[config.mk]
export PLATFORM = ihp-sg13g2
export DESIGN_NAME = mem_bus_if_flat
export DESIGN_NICKNAME = d
export VERILOG_FILES = /design/src/rtl/mem_bus_if_pkg.sv /design/src/rtl/mem_bus_if_if.sv /design/src/rtl/mem_bus_if_load_ext.sv /design/src/rtl/mem_bus_if.sv /design/src/flat_wrapper.sv
export SDC_FILE = /design/constraint.sdc
export NUM_CORES = 1
export LEC_CHECK = 0
export BUFFER_PORTS_ARGS = -buffer_cell sg13g2_buf_2
export CAP_MARGIN = 20
export CORE_MARGIN = 30
export CORE_UTILIZATION = 47
export CTS_BUF_LIST = sg13g2_buf_16
export DETAILED_ROUTE_END_ITERATION = 8
export GPL_TIMING_DRIVEN = 1
export PLACE_DENSITY_LB_ADDON = 0.08
export SYNTH_ARGS = -nofsm -noshare
export SYNTH_HDL_FRONTEND = slang
export SYNTH_SLANG_ARGS = --single-unit
[constraint.sdc]
create_clock -name clk -period 1.1 [get_ports clk]
set_clock_uncertainty 0.1 [all_clocks]
set_input_delay 0.055 -clock clk [delete_from_list [all_inputs] [get_ports clk]]
set_output_delay 0.055 -clock clk [all_outputs]
set_load 0.02 [all_outputs]
[src/rtl/mem_bus_if_pkg.sv]
// Shared definitions for the memory-stage bus interface.
//   - be_op size encodings (BE_WORD / BE_BYTE / BE_HALF; 2'd3 is handled as word)
//   - FSM state encodings (IDLE / REQ / DONE)
//   - store-side helpers: byte-enable generation and lane replication
package mem_bus_if_pkg;

    localparam logic [1:0] BE_WORD = 2'd0;
    localparam logic [1:0] BE_BYTE = 2'd1;
    localparam logic [1:0] BE_HALF = 2'd2;

    typedef enum logic [1:0] {
        IDLE = 2'd0,
        REQ  = 2'd1,
        DONE = 2'd2
    } state_t;

    // Byte enables for a store of the given size at byte offset a.
    function automatic logic [3:0] store_be(input logic [1:0] be_op, input logic [1:0] a);
        case (be_op)
            BE_BYTE: store_be = 4'b0001 << a;
            BE_HALF: store_be = a[1] ? 4'b1100 : 4'b0011;
            default: store_be = 4'b1111;
        endcase
    endfunction

    // Replicate right-justified store data across every lane it may land in.
    function automatic logic [31:0] store_lanes(input logic [1:0] be_op, input logic [31:0] wd);
        case (be_op)
            BE_BYTE: store_lanes = {4{wd[7:0]}};
            BE_HALF: store_lanes = {2{wd[15:0]}};
            default: store_lanes = wd;
        endcase
    endfunction

endpackage

[src/rtl/mem_bus_if_if.sv]
// Data-memory bus bundle: request/ack handshake plus address, enables and data.
//   master: drives bus_req, bus_we, bus_addr, bus_be, bus_wdata; samples bus_ack, bus_rdata
//   slave : the memory side of the same signals
interface mem_bus_if_if;

    logic        bus_req;
    logic        bus_we;
    logic [31:0] bus_addr;
    logic [3:0]  bus_be;
    logic [31:0] bus_wdata;
    logic        bus_ack;
    logic [31:0] bus_rdata;

    modport master (
        output bus_req, bus_we, bus_addr, bus_be, bus_wdata,
        input  bus_ack, bus_rdata
    );

    modport slave (
        input  bus_req, bus_we, bus_addr, bus_be, bus_wdata,
        output bus_ack, bus_rdata
    );

endinterface

[src/rtl/mem_bus_if_load_ext.sv]
// Load lane select and extension (purely combinational, reusable in the W stage).
//   rdata         : full memory word
//   lane          : byte offset of the access
//   be_op         : access size (byte / half / word, 3 treated as word)
//   load_unsigned : 1 = zero-extend, 0 = sign-extend
//   result        : right-justified, extended load value
module mem_bus_if_load_ext
    import mem_bus_if_pkg::*;
(
    input  logic [31:0] rdata,
    input  logic [1:0]  lane,
    input  logic [1:0]  be_op,
    input  logic        load_unsigned,
    output logic [31:0] result
);

    logic signed [7:0]  byte_s;
    logic signed [15:0] half_s;

    always_comb begin
        byte_s = rdata[{lane, 3'b000} +: 8];
        half_s = lane[1] ? rdata[31:16] : rdata[15:0];
        case (be_op)
            BE_BYTE: result = load_unsigned ? {24'd0, byte_s} : 32'(byte_s);
            BE_HALF: result = load_unsigned ? {16'd0, half_s} : 32'(half_s);
            default: result = rdata;
        endcase
    end

endmodule

[src/rtl/mem_bus_if.sv]
// Memory-stage bus interface.
// Turns the M-stage load/store request into a req/ack transaction on the data
// memory bus, holds the pipeline in stall until the access completes, and
// returns the aligned/extended load result for the W stage.
//   clk, rst_n          : clock, asynchronous active-low reset
//   mem_write, mem_read : store / load request (write wins if both set)
//   be_op, load_unsigned: access size and load extension
//   addr, wdata         : byte address and right-justified store data
//   bus                 : memory bus (master side)
//   stall               : pipeline freeze
//   load_data/load_valid: load result and its one-cycle strobe
//   align_exc           : misaligned request seen in IDLE (combinational)
//   bus_err             : one-cycle pulse when an access times out
module mem_bus_if
    import mem_bus_if_pkg::*;
#(
    parameter int TIMEOUT = 255,
    parameter int TO_W    = 8
) (
    input  logic         clk,
    input  logic         rst_n,
    input  logic         mem_write,
    input  logic         mem_read,
    input  logic [1:0]   be_op,
    input  logic         load_unsigned,
    input  logic [31:0]  addr,
    input  logic [31:0]  wdata,
    mem_bus_if_if.master bus,
    output logic         stall,
    output logic [31:0]  load_data,
    output logic         load_valid,
    output logic         align_exc,
    output logic         bus_err
);

    state_t          state_q, state_d;
    logic            is_word, is_half, misaligned, req_any, access;
    logic            accept, ack_hit, tmo;
    logic [TO_W-1:0] to_cnt;

    logic            req_p1, we_p1;
    logic [31:0]     addr_p1, wdata_p1;
    logic [3:0]      be_p1;
    logic [1:0]      lane_p1, be_op_p1;
    logic            unsigned_p1;
    logic [31:0]     ext_data;

    // ---- M stage: request decode (combinational) ----
    assign is_word    = (be_op == BE_WORD) || (be_op == 2'd3);
    assign is_half    = (be_op == BE_HALF);
    assign misaligned = (is_word && (addr[1:0] != 2'b00)) || (is_half && addr[0]);
    assign req_any    = mem_write | mem_read;
    assign access     = req_any & ~misaligned;

    always_ff @(posedge clk or negedge rst_n) begin
        if (!rst_n) state_q <= IDLE;
        else        state_q <= state_d;
    end

    always_comb begin
        state_d   = state_q;
        stall     = 1'b0;
        align_exc = 1'b0;
        accept    = 1'b0;
        ack_hit   = 1'b0;
        tmo       = 1'b0;
        case (state_q)
            IDLE: begin
                stall     = access;
                align_exc = req_any & misaligned;
                if (access) begin
                    accept  = 1'b1;
                    state_d = REQ;
                end
            end
            REQ: begin
                stall = 1'b1;
                if (bus.bus_ack) begin
                    ack_hit = 1'b1;
                    state_d = DONE;
                end else if (to_cnt == TO_W'(TIMEOUT - 1)) begin
                    tmo     = 1'b1;
                    state_d = DONE;
                end
            end
            DONE:    state_d = IDLE;
            default: state_d = IDLE;
        endcase
    end

    // ---- bus stage: latched request, held stable for the whole of REQ ----
    // bus_we doubles as the "this was a store" flag when deciding load_valid.
    always_ff @(posedge clk or negedge rst_n) begin
        if (!rst_n) begin
            req_p1      <= 1'b0;
            we_p1       <= 1'b0;
            addr_p1     <= '0;
            be_p1       <= '0;
            wdata_p1    <= '0;
            lane_p1     <= '0;
            be_op_p1    <= '0;
            unsigned_p1 <= 1'b0;
            to_cnt      <= '0;
            load_data   <= '0;
            load_valid  <= 1'b0;
            bus_err     <= 1'b0;
        end else begin
            load_valid <= 1'b0;
            bus_err    <= 1'b0;
            if (accept) begin
                req_p1      <= 1'b1;
                we_p1       <= mem_write;
                addr_p1     <= {addr[31:2], 2'b00};
                be_p1       <= mem_write ? store_be(be_op, addr[1:0]) : 4'b1111;
                wdata_p1    <= store_lanes(be_op, wdata);
                lane_p1     <= addr[1:0];
                be_op_p1    <= be_op;
                unsigned_p1 <= load_unsigned;
                to_cnt      <= '0;
            end else if (ack_hit) begin
                req_p1     <= 1'b0;
                load_data  <= ext_data;
                load_valid <= ~we_p1;
            end else if (tmo) begin
                req_p1     <= 1'b0;
                load_data  <= '0;
                load_valid <= ~we_p1;
                bus_err    <= 1'b1;
            end else if (state_q == REQ) begin
                to_cnt <= to_cnt + 1'b1;
            end
        end
    end

    assign bus.bus_req   = req_p1;
    assign bus.bus_we    = we_p1;
    assign bus.bus_addr  = addr_p1;
    assign bus.bus_be    = be_p1;
    assign bus.bus_wdata = wdata_p1;

    // ---- W-side: lane select / extend on the returning word ----
    mem_bus_if_load_ext u_load_ext (
        .rdata         (bus.bus_rdata),
        .lane          (lane_p1),
        .be_op         (be_op_p1),
        .load_unsigned (unsigned_p1),
        .result        (ext_data)
    );

endmodule

[src/flat_wrapper.sv]
// flat-port wrapper written by rule: the top's interface ports become plain ports
module mem_bus_if_flat import mem_bus_if_pkg::*;
#(
    parameter int TIMEOUT = 255,
    parameter int TO_W    = 8
)
  (clk, rst_n, mem_write, mem_read, be_op, load_unsigned, addr, wdata, stall, load_data, load_valid, align_exc, bus_err, bus_bus_req, bus_bus_we, bus_bus_addr, bus_bus_be, bus_bus_wdata, bus_bus_ack, bus_bus_rdata);
  mem_bus_if_if bus_i ();
  input  logic clk;
  input  logic rst_n;
  input  logic mem_write;
  input  logic mem_read;
  input  logic [1:0] be_op;
  input  logic load_unsigned;
  input  logic [31:0] addr;
  input  logic [31:0] wdata;
  output logic stall;
  output logic [31:0] load_data;
  output logic load_valid;
  output logic align_exc;
  output logic bus_err;
  output wire logic [$bits(bus_i.bus_req)-1:0] bus_bus_req;
  output wire logic [$bits(bus_i.bus_we)-1:0] bus_bus_we;
  output wire logic [$bits(bus_i.bus_addr)-1:0] bus_bus_addr;
  output wire logic [$bits(bus_i.bus_be)-1:0] bus_bus_be;
  output wire logic [$bits(bus_i.bus_wdata)-1:0] bus_bus_wdata;
  input wire logic [$bits(bus_i.bus_ack)-1:0] bus_bus_ack;
  input wire logic [$bits(bus_i.bus_rdata)-1:0] bus_bus_rdata;
  assign bus_bus_req = bus_i.bus_req;
  assign bus_bus_we = bus_i.bus_we;
  assign bus_bus_addr = bus_i.bus_addr;
  assign bus_bus_be = bus_i.bus_be;
  assign bus_bus_wdata = bus_i.bus_wdata;
  assign bus_i.bus_ack = bus_bus_ack;
  assign bus_i.bus_rdata = bus_bus_rdata;
  mem_bus_if #(.TIMEOUT(TIMEOUT), .TO_W(TO_W)) u_core (.clk(clk), .rst_n(rst_n), .mem_write(mem_write), .mem_read(mem_read), .be_op(be_op), .load_unsigned(load_unsigned), .addr(addr), .wdata(wdata), .bus(bus_i), .stall(stall), .load_data(load_data), .load_valid(load_valid), .align_exc(align_exc), .bus_err(bus_err));
endmodule
==> summary.txt, run 1 <==
Critical path
  – Critical Setup Path Class: reg2reg
  – Required @ worst endpoint: 1150 ps
  – Top cell family by delay on the critical path: simple AND/OR/NAND/NOR gates
  – Data arrival time of the critical path: 1300 ps
  – Flop2flop setup slack: -150 ps
  – List of cells traversed by the critical path: nand4_1, nor4_2, o21ai_1, buf_8, buf_16, buf_2, nand2_2, nand3_1
  – CP Launch Type: register
  – Worst path buffer plus inverter count: 3
  – CP Max Fanout: 8
  – Standard cell with the maximum stage delay on the critical path: sg13g2_dfrbpq_1
  – Max stage delay on crit path: 170 ps
  – Critical path endpoint category: register

Routing
  – Via density per instance: 5.72
  – Via count: 5796
  – Antenna violation net count after detailed routing: 0
  – 1st-iter DRT viols: 386
  – Iteration count of the initial detailed-routing pass: 4
  – # DRC: 0
  – Average wire per cell in the routed design: 31.7 um
  – Total routed wirelength: 32100 um

CTS
  – TritonCTS clock tree: built
  – Buffer depth of the longest clock path: 3
  – Inserted Clock Buffers: 49
  – Clock edge transition at the registers on the reported setup and hold paths: 20 ps
  – Number of sinks on the clock net: 117
  – Clock network latency to the later pin of the worst-skew pair: 280 ps
  – CTS Root Buffer Type: sg13g2_buf_16
  – Number of H-tree levels: 5

Min path
  – Type of the most critical hold path: in2async

Pwr
  – IR drop worst, VDD: 21.3 mV
  – Power per cell area: 1330 nW/um2
  – Portion of total power attributed to the clock network: 37.1%
  – Total Power: 23.1 mW
  – Static leakage power: 487 nW
  – Pint: 17.3 mW
  – Power dissipated by switching net loads: 5.82 mW
  – Part of the total power dissipated in sequential elements: 38.0%
  – Portion of total power attributed to combinational logic: 24.9%
  – Sw Share: 25.2%

Place
  – Final estimated routing congestion in global placement: 0.591
  – Place WS: -75.2 ps
  – Detail Placement HPWL: 22500 um
  – Count of input and output buffers: 207

Floorplan
  – Die outline height: 208 um
  – Effective utilization at floorplan: 47.5%
  – # IOs: 210
  – Standard cell core area: 21800 um2
  – Tap cell count: 0
  – Horizontal die dimension: 208 um
  – Num rows: 39
  – Area enclosed by the die boundary: 43400 um2

GRT
  – Total grt overflow: 0
  – Global-route wire length before repair: 45300 um
  – Vias in the first global route: 5918
  – Antenna violations before repair: 0
  – Overall Global Routing Usage: 9.58%
  – Largest net degree at the start of global routing: 17

Timing
  – Max Slew Vio Count: 0
  – Final period util: 114%
  – Shortest clock period the worst path allows after layout: 1250 ps
  – Worst slew slack as a fraction of its limit: 90.4%
  – Upper clock frequency limit: 0.801 GHz
  – Setup repair after global routing missed its margin: yes
  – Hold violation count in the final report: 0
  – Setup_tns: -3090 ps
  – Slew @ Worst Pin: 240 ps
  – Setup-violating endpoint count in the final report: 36
  – Number of max-fanout violations in the final report: 1
  – Worst setup margin: -149 ps

Run status
  – Violated checks: max-fanout violations, negative setup slack
  – Result of the run: finished, violations left

Final layout
  – # nets final: 1107
  – Layout cell share with drive strength beyond 1: 35.4%
  – Layout overhead on the synthesized area: 68.1%
  – Number of antenna cells inserted: 0
  – Fin util: 79.9%

Synth
  – Leading register cell type out of synthesis: sg13g2_dfrbpq_1
  – Total standard cell area after synthesis: 10400 um2
  – Cell type contributing the most total cell area after synthesis: sg13g2_dfrbpq_1
  – Post-Synthesis Mean Instance Area: 19.0 um2
  – Leading cell types by total area after synthesis: sg13g2_dfrbpq_1 (55%), sg13g2_mux2_1 (10%), sg13g2_o21ai_1 (6.0%)
  – Warnings, synthesis: 1
  – Fraction of the yosys area taken by sequential cells: 55.4%
  – Synthesized flop and latch total: 117
  – Share of Yosys cell area claimed by the top area cell type: 55.4%
  – Number of instances in the synthesized netlist: 546
  – Unique cell type count in the Yosys netlist: 31

Job
  – Number of maximum-capacitance constraint violations: 0
state kept, by name, indices dropped and copies added, names as in the netlist:
| signal | count |
|---|---|
| u_core.bus.bus_wdata | 32 |
| u_core.bus.bus_req | 1 |
| u_core.lane_p1 | 2 |
| u_core.load_valid | 1 |
| u_core.be_op_p1 | 2 |
| u_core.state_q | 2 |
| u_core.bus.bus_we | 1 |
| u_core.bus.bus_addr | 30 |
| u_core.bus.bus_be | 4 |
| u_core.bus_err | 1 |
| u_core.unsigned_p1 | 1 |
| u_core.to_cnt | 8 |
| u_core.load_data | 32 |
power by group through the flow:
stage | clock, mW | sequential (mW) | combinational [mW]
after floorplan | 0 | 9.48 | 2.07
after global placement | 0 | 8.69 | 5.06
after detailed placement | 0 | 8.71 | 5.13
after CTS | 8.56 | 8.73 | 5.57
after global routing | 8.80 | 8.90 | 6.20
final | 8.56 | 8.78 | 5.76
final timing paths:
kind	endpoint	cells past startpoint	startpoint
worst max-delay path	u_core.load_data[30]$_DFFE_PN0P_	8	u_core.to_cnt[7]$_DFFE_PN0P_
worst min-delay path	u_core.load_data[28]$_DFFE_PN0P_	2	rst_n
worst max register to register	u_core.load_data[30]$_DFFE_PN0P_	8	u_core.to_cnt[7]$_DFFE_PN0P_
worst min register to register	u_core.bus.bus_wdata[29]$_DFFE_PN0P_	2	u_core.bus.bus_wdata[29]$_DFFE_PN0P_
max in group asynchronous	u_core.bus.bus_wdata[9]$_DFFE_PN0P_	4	rst_n
min in group clk	u_core.bus.bus_wdata[26]$_DFFE_PN0P_	5	wdata[26]
cells in the final DEF, fill, tap and decap left out, drive strengths merged, types with 13 or more instances in the layout:
master,instances
buf,393
dfrbpq,117
nand2b,15
inv,26
mux2,58
nor2,14
nand2,79
a21oi,20
o21ai,68
nor2b,23
dlygate4sd3,100
a22oi,24
and2,13
nand3,34
worst register-to-register path: cells and delay by family, from the launching register on:
| family | cells | stage delay (ps) |
|---|---|---|
| flip-flops | 1 | 170 |
| AO/OA/AOI/OAI | 1 | 140 |
| AND/OR/NAND/NOR | 4 | 410 |
| buffers and inverters | 3 | 280 |
synth_stat cells, drive strengths merged, types with 2 or more instances:
cell / n
nor4: 2
a21oi: 20
nor3: 4
inv: 14
a22oi: 24
a21o: 10
and2: 13
nor2b: 23
nand3: 34
nand2b: 15
mux2: 58
buf: 40
dfrbpq: 117
nand4: 4
nand2: 79
nor2: 14
o21ai: 68
final cells by class:
class | instances | area [um2]
flip-flops and latches | 117 | 5740
fillers | 780 | 4390
multi-input cells | 374 | 4040
repair buffers | 445 | 5240
tie cells | 2 | 14.5
clock inverters | 12 | 65.3
inverters | 14 | 88.9
clock buffers | 49 | 2220
cells by family after synthesis:
kind of cell	Yosys count	share of synthesized area [%]
other	1	0.0701
muxes	58	10.2
DFF	117	55.4
AOI/OAI and AO/OA	122	11.6
buffers and inverters	54	6.73
xor gates and xnor gates	2	0.280
and+or+nand+nor	192	15.8
metal layers:
metal	routed length, um	track usage (%)
Metal3	13000	14.0
Metal2	18100	25.6
Metal4	1000	0.0516
Metal5	6	0
through the flow:
stage | instances | hold WS, ps | area, um2
CTS | 1009 | 0.207 | 17100
finish | 1013 | 18.8 | 17400
floorplan | 547 | 15.1 | 10400
global placement | 825 | 148 | 12800
global route | 1013 | 9.08 | 17400
detailed placement | 828 | 149 | 12900
repair_timing:
action / CTS / global route
endpoints found under the hold margin: 98 / 0
hold buffers: 101 / 0
setup endpoints to repair: 76 / 67
setup buffers: 20 / 8
resized for setup: 26 / 49
gates cloned: 0 / 0
pin swaps: 12 / 27
No activity file was read; power rests on OpenSTA's default activity.
==> inputs of run 2 (changes only) <==
Settings changed: PLACE_DENSITY set to 0.78, PLACE_DENSITY_LB_ADDON 0.08 to unset.
==> summary.txt, run 2 (synthesis results as in run 1) <==
Timing
  – Max Slew Vio Count: 0 (unchanged)
  – Setup-violating endpoint count in the final report: 70 (+94%)
  – Setup repair after global routing missed its margin: yes
  – Number of max-fanout violations in the final report: 1 (unchanged)
  – Final period util: 118% (+4.6 points)
  – Upper clock frequency limit: 0.769 GHz (-3.9%)
  – Slew @ Worst Pin: 340 ps (+100 ps)
  – Worst slew slack as a fraction of its limit: 86.4% (-4.0 points)
  – Shortest clock period the worst path allows after layout: 1300 ps (+50.8 ps)
  – Hold violation count in the final report: 0 (unchanged)
  – Worst setup margin: -200 ps (-50.9 ps)

GRT
  – Antenna violations before repair: 0 (unchanged)
  – Total grt overflow: 0 (unchanged)
  – Vias in the first global route: 6329 (+6.9%)
  – Largest net degree at the start of global routing: 17 (unchanged)
  – Global-route wire length before repair: 51800 um (+14%)
  – Overall Global Routing Usage: 11.1% (+1.5 points)

Floorplan
  – Effective utilization at floorplan: 47.5% (unchanged)
  – Num rows: 39 (unchanged)
  – Horizontal die dimension: 208 um (unchanged)
  – Die outline height: 208 um (unchanged)
  – Area enclosed by the die boundary: 43400 um2 (unchanged)
  – # IOs: 210 (unchanged)
  – Tap cell count: 0 (unchanged)
  – Standard cell core area: 21800 um2 (unchanged)

Run status
  – Result of the run: finished, violations left
  – Violated checks: max-fanout violations, negative setup slack

Pwr
  – Power dissipated by switching net loads: 6.22 mW (+6.8%)
  – Portion of total power attributed to the clock network: 36.5% (-0.6 points)
  – Power per cell area: 1330 nW/um2 (+0.42%)
  – Pint: 17.4 mW (+0.92%)
  – Part of the total power dissipated in sequential elements: 37.6% (-0.4 points)
  – IR drop worst, VDD: 35.9 mV (+68%)
  – Sw Share: 26.3% (+1.1 points)
  – Portion of total power attributed to combinational logic: 25.8% (+0.9 points)
  – Static leakage power: 494 nW (+1.4%)

Routing
  – Via count: 6358 (+9.7%)
  – Total routed wirelength: 37600 um (+17%)
  – # DRC: 0 (unchanged)
  – Average wire per cell in the routed design: 37.3 um (+18%)
  – 1st-iter DRT viols: 605 (+57%)
  – Via density per instance: 6.31 (+10%)
  – Iteration count of the initial detailed-routing pass: 4 (unchanged)
  – Antenna violation net count after detailed routing: 0 (unchanged)

Critical path
  – Max stage delay on crit path: 180 ps (about the same)
  – Standard cell with the maximum stage delay on the critical path: sg13g2_dfrbpq_1
  – List of cells traversed by the critical path: nand4_1, nor4_2, o21ai_1, buf_4, buf_16, a22oi_1, o21ai_1
  – Critical path endpoint category: register
  – Critical Setup Path Class: reg2reg
  – Dominant cell type by count on the critical path: sg13g2_o21ai_1
  – CP Launch Type: register
  – Data arrival time of the critical path: 1340 ps (+40 ps)
  – Required @ worst endpoint: 1150 ps (about the same)
  – CP Max Fanout: 8 (unchanged)

CTS
  – Buffer depth of the longest clock path: 3 (unchanged)
  – CTS Root Buffer Type: sg13g2_buf_16
  – Inserted Clock Buffers: 49 (unchanged)
  – Clock network latency to the later pin of the worst-skew pair: 280 ps (about the same)
  – Clock edge transition at the registers on the reported setup and hold paths: 20 ps (about the same)
  – TritonCTS clock tree: built
  – Number of sinks on the clock net: 117 (unchanged)
  – Number of H-tree levels: 5 (unchanged)

Final layout
  – Layout overhead on the synthesized area: 71.5%
  – # nets final: 1102 (-0.45%)
  – Number of antenna cells inserted: 0 (unchanged)
  – Layout cell share with drive strength beyond 1: 37.6% (+2.2 points)
  – Fin util: 81.4% (+1.6 points)
  – Final std cells w/o fill: 1007 (-0.59%)
  – Leading cell type in the layout, fill and taps excluded: sg13g2_buf_2
  – Most frequent cells in the layout: sg13g2_buf_2 (227), sg13g2_dfrbpq_1 (111), sg13g2_dlygate4sd3_1 (95)

Min path
  – Type of the most critical hold path: in2reg

Place
  – Placed cell count: 822 (-0.72%)
  – Detail Placement HPWL: 23200 um (+3.2%)
  – Place WS: -146 ps (-71.0 ps)
  – Final estimated routing congestion in global placement: 0.595 (+0.78%)
  – Count of input and output buffers: 207 (unchanged)

Job
  – Number of maximum-capacitance constraint violations: 0 (unchanged)
## run 2: cell types whose count changed in the layout (fill, tap and decap cells not counted), sizes merged
cell,change
buf,-3
inv,-1
dlygate4sd2,+3
dlygate4sd3,-5
## run 2: cell type report
class	instances	area, um2
Tie cell	2	14.5
Fill cell	670	4050
Timing Repair Buffer	440	5550
Multi-Input combinational cell	374	4080
Sequential cell	117	5740
Clock buffer	49	2220
Clock inverter	11	59.9
Inverter	14	78.0
## run 2: routing by layer
metal	wire (um)	global-route usage, %
Metal2	19700	29.6
Metal3	14100	14.7
Metal4	3800	1.89
Metal5	35	0
## run 2: timing repair
item	CTS	global route
setup buffers	18	14
endpoints found under the setup margin	89	96
hold buffers	104	0
pin swaps	20	31
gates resized for setup	54	63
endpoints found under the hold margin	98	0
## run 2: power by group through the flow
| stage | registers (mW) | clock network, mW | logic [mW] |
|---|---|---|---|
| floorplan | 9.48 | 0 | 2.07 |
| global placement | 8.70 | 0 | 4.99 |
| detailed placement | 8.76 | 0 | 5.14 |
| CTS | 8.82 | 8.58 | 5.64 |
| global route | 9.02 | 8.91 | 6.51 |
| finish | 8.91 | 8.64 | 6.12 |
## run 2: path summary, 6_finish.rpt
path	start	endpoint	slack (ps)	depth (start not counted)
worst max-delay path	u_core.to_cnt[7]$_DFFE_PN0P_	u_core.load_data[4]$_DFFE_PN0P_	-200	7
worst min-delay path	wdata[31]	u_core.bus.bus_wdata[31]$_DFFE_PN0P_	30	5
worst max register to register	u_core.to_cnt[7]$_DFFE_PN0P_	u_core.load_data[4]$_DFFE_PN0P_	-200	7
worst min register to register	u_core.bus.bus_wdata[24]$_DFFE_PN0P_	u_core.bus.bus_wdata[24]$_DFFE_PN0P_	190	2
max in group asynchronous	rst_n	u_core.bus.bus_we$_DFFE_PN0P_	420	4
min in group asynchronous	rst_n	u_core.load_data[12]$_DFFE_PN0P_	60	2
## run 2: metrics by stage
stage	TNS [ps]	cell area (um2)	hold WS, ps	total power, mW
after floorplan	-203	10400	15.1	11.5
after global placement	-1560	12800	137	13.7
after detailed placement	-7140	12800	146	13.9
after CTS	-3120	17300	7.81	23.0
after global routing	-10780	17700	36.7	24.4
final	-5550	17700	31.7	23.7
## run 2: critical path: cells and delay by family (launching register included)
family	cells	cell delay, ps
buffers and inverters	2	230
DFF	1	180
and+or+nand+nor	2	290
AOI/OAI and AO/OA	3	360
==> inputs of run 3 (changes only) <==
Settings changed: PLACE_DENSITY 0.78 to 0.85.
==> summary.txt, run 3 (synthesis results as in run 1) <==
Place
  – Detail Placement HPWL: 21800 um (-6.4%)
  – Count of input and output buffers: 207 (unchanged)
  – Place WS: -305 ps (-159 ps)
  – Final estimated routing congestion in global placement: 0.591 (-0.66%)
  – Standard cell area after detailed placement: 12700 um2 (-1.4%)
  – Placed cell count: 820 (-0.24%)

Pwr
  – Power dissipated by switching net loads: 6.21 mW (-0.29%)
  – Static leakage power: 497 nW (+0.76%)
  – Portion of total power attributed to combinational logic: 26.1% (+0.3 points)
  – IR drop worst, VDD: 17.1 mV (-52%)
  – Portion of total power attributed to the clock network: 36.6% (about the same)
  – Part of the total power dissipated in sequential elements: 37.3% (-0.3 points)
  – Power per cell area: 1340 nW/um2 (+0.57%)
  – Pint: 17.4 mW (about the same)
  – Sw Share: 26.2% (-0.053 points)

Timing
  – Worst slew slack as a fraction of its limit: 87.8% (+1.3 points)
  – Worst setup margin: -184 ps (+15.6 ps)
  – Shortest clock period the worst path allows after layout: 1280 ps (-15.6 ps)
  – Setup repair after global routing missed its margin: yes
  – Max Slew Vio Count: 0 (unchanged)
  – Setup_tns: -4720 ps (+825 ps)
  – Upper clock frequency limit: 0.779 GHz (+1.2%)
  – Final period util: 117% (-1.4 points)
  – Setup-violating endpoint count in the final report: 51 (-27%)
  – Slew @ Worst Pin: 307 ps (-33.2 ps)
  – Number of max-fanout violations in the final report: 1 (unchanged)
  – Hold violation count in the final report: 0 (unchanged)

CTS
  – Inserted Clock Buffers: 49 (unchanged)
  – Buffer depth of the longest clock path: 3 (unchanged)
  – Number of H-tree levels: 5 (unchanged)
  – Number of sinks on the clock net: 117 (unchanged)
  – Clock edge transition at the registers on the reported setup and hold paths: 20 ps (about the same)
  – Clock network latency to the later pin of the worst-skew pair: 290 ps (about the same)
  – TritonCTS clock tree: built
  – CTS Root Buffer Type: sg13g2_buf_16

Floorplan
  – Die outline height: 208 um (unchanged)
  – Effective utilization at floorplan: 47.5% (unchanged)
  – Standard cell core area: 21800 um2 (unchanged)
  – Tap cell count: 0 (unchanged)
  – Num rows: 39 (unchanged)
  – # IOs: 210 (unchanged)
  – Horizontal die dimension: 208 um (unchanged)
  – Area enclosed by the die boundary: 43400 um2 (unchanged)

GRT
  – Global-route track usage on Metal3: 14.2% (-0.49 points)
  – Overall Global Routing Usage: 10.3% (-0.76 points)
  – Antenna violations before repair: 0 (unchanged)
  – Total grt overflow: 0 (unchanged)
  – Grt peak-use layer: Metal2
  – GR Layer Usage Metal4: 1.18% (-0.71 points)
  – Largest net degree at the start of global routing: 17 (unchanged)
  – Metal2 Use GR: 27.5% (-2.1 points)
  – Vias in the first global route: 6060 (-4.3%)
  – Global-route wire length before repair: 48700 um (-6.1%)

Routing
  – Iteration count of the initial detailed-routing pass: 4 (unchanged)
  – Via count: 6269 (-1.4%)
  – Antenna violation net count after detailed routing: 0 (unchanged)
  – Average wire per cell in the routed design: 36.5 um (-2.3%)
  – 1st-iter DRT viols: 666 (+10%)
  – Total routed wirelength: 36400 um (-3.0%)
  – Via density per instance: 6.28 (-0.61%)
  – # DRC: 0 (unchanged)

Final layout
  – # nets final: 1094 (-0.73%)
  – Fin util: 80.9% (-0.54 points)
  – Most frequent cells in the layout: sg13g2_buf_2 (220), sg13g2_dfrbpq_1 (113), sg13g2_dlygate4sd3_1 (93)
  – Final std cells w/o fill: 999 (-0.79%)
  – Number of antenna cells inserted: 0 (unchanged)
  – Fillers: 687 (+2.5%)
  – Layout cell share with drive strength beyond 1: 37.3% (-0.30 points)
  – Leading cell type in the layout, fill and taps excluded: sg13g2_buf_2
  – Layout overhead on the synthesized area: 70.3%
  – Post-Layout Inst Area: 17600 um2 (-0.66%)

Critical path
  – Worst-case reg-to-reg path depth: 8 (+1)
  – Required @ worst endpoint: 1160 ps (about the same)
  – CP Launch Type: register
  – Data arrival time of the critical path: 1340 ps (about the same)
  – Flop2flop setup slack: -180 ps (+20 ps)
  – Critical Setup Path Class: reg2reg
  – Critical path endpoint category: register
  – Critical register-to-register path startpoint: u_core.state_q[0]$_DFFE_PN0P_
  – Endpoint of the lowest-slack register-to-register path: u_core.load_data[25]$_DFFE_PN0P_
  – CP Max Fanout: 8 (unchanged)

Run status
  – Result of the run: finished, violations left
  – Violated checks: max-fanout violations, negative setup slack

Min path
  – Number of cells on the worst hold path: 5 (unchanged)
  – Worst Hold Path EP: u_core.bus.bus_wdata[31]$_DFFE_PN0P_
  – Type of the most critical hold path: in2reg
  – Hold path startpoint: wdata[31]

Job
  – Number of maximum-capacitance constraint violations: 0 (unchanged)
==> run 3: cell types whose count changed in the layout (fill, tap and decap cells not counted), moves of 3 or more <==
cell,change
sg13g2_nor2b_2,-4
sg13g2_dlygate4sd2_1,-4
sg13g2_nor2b_1,+4
sg13g2_buf_8,+11
sg13g2_buf_2,-7
sg13g2_buf_4,-3
sg13g2_buf_16,-4
==> run 3: worst max-delay path by stage <==
stage,from,to,slack (ps),depth (start not counted)
2_1_floorplan,u_core.be_op_p1[0]$_DFFE_PN0P_,u_core.load_data[20]$_DFFE_PN0P_,-20,8
3_3_place_gp,u_core.to_cnt[7]$_DFFE_PN0P_,u_core.load_data[0]$_DFFE_PN0P_,-90,7
3_5_place_dp,be_op[0],u_core.bus.bus_wdata[7]$_DFFE_PN0P_,-310,8
4_1_cts,u_core.to_cnt[3]$_DFFE_PN0P_,u_core.load_data[8]$_DFFE_PN0P_,-100,8
5_1_grt,u_core.to_cnt[1]$_DFFE_PN0P_,u_core.load_data[25]$_DFFE_PN0P_,-260,8
6_report,u_core.state_q[0]$_DFFE_PN0P_,u_core.load_data[25]$_DFFE_PN0P_,-180,8
==> run 3: final cells by class <==
type | count | area [um2] | share of cell area, %
Multi-Input combinational cell | 374 | 4080 | 23.1
Clock buffer | 49 | 2220 | 12.6
Clock inverter | 11 | 59.9 | 0.340
Timing Repair Buffer | 432 | 5440 | 30.8
Sequential cell | 117 | 5740 | 32.6
Inverter | 14 | 78.0 | 0.443
Tie cell | 2 | 14.5 | 0.0823
==> run 3: metal layers <==
layer   vias to the layer above  wire (um)
Metal5                        -         53
Metal4                        4       3270
Metal3                      371      13800
Metal2                     3007      19300
Metal1                     2887          -
==> run 3: what timing repair did <==
item | 4_1_cts | 5_1_grt
resized for setup | 53 | 73
setup buffers | 13 | 20
endpoints found under the setup margin | 102 | 102
pin swaps | 20 | 40
hold buffers | 94 | 0
hold endpoints to repair | 93 | 0
cloned | 0 | 0
==> run 3: through the flow <==
| step | power, mW | hold WS [ps] |
|---|---|---|
| after CTS | 22.8 | 3.89 |
| after global routing | 24.4 | 28.0 |
| after floorplan | 11.5 | 15.1 |
| after global placement | 13.6 | 138 |
| after detailed placement | 13.7 | 139 |
| final | 23.6 | 31.0 |
==> run 3: worst max-delay path: stages, from the launching register on <==
cell,delay (ps)
sg13g2_dfrbpq_2,190
sg13g2_buf_8,70
sg13g2_nor2b_2,130
sg13g2_nand2_2,80
sg13g2_buf_8,100
sg13g2_nor3_2,190
sg13g2_buf_8,150
sg13g2_nand2_1,80
sg13g2_nand3_1,70
==> run 3: power groups by stage <==
stage	Combinational, mW	Sequential, mW	Clock (mW)
finish	6.17	8.83	8.65
global route	6.56	8.95	8.85
CTS	5.52	8.73	8.55
detailed placement	5.01	8.70	0
global placement	4.91	8.66	0
floorplan	2.07	9.48	0
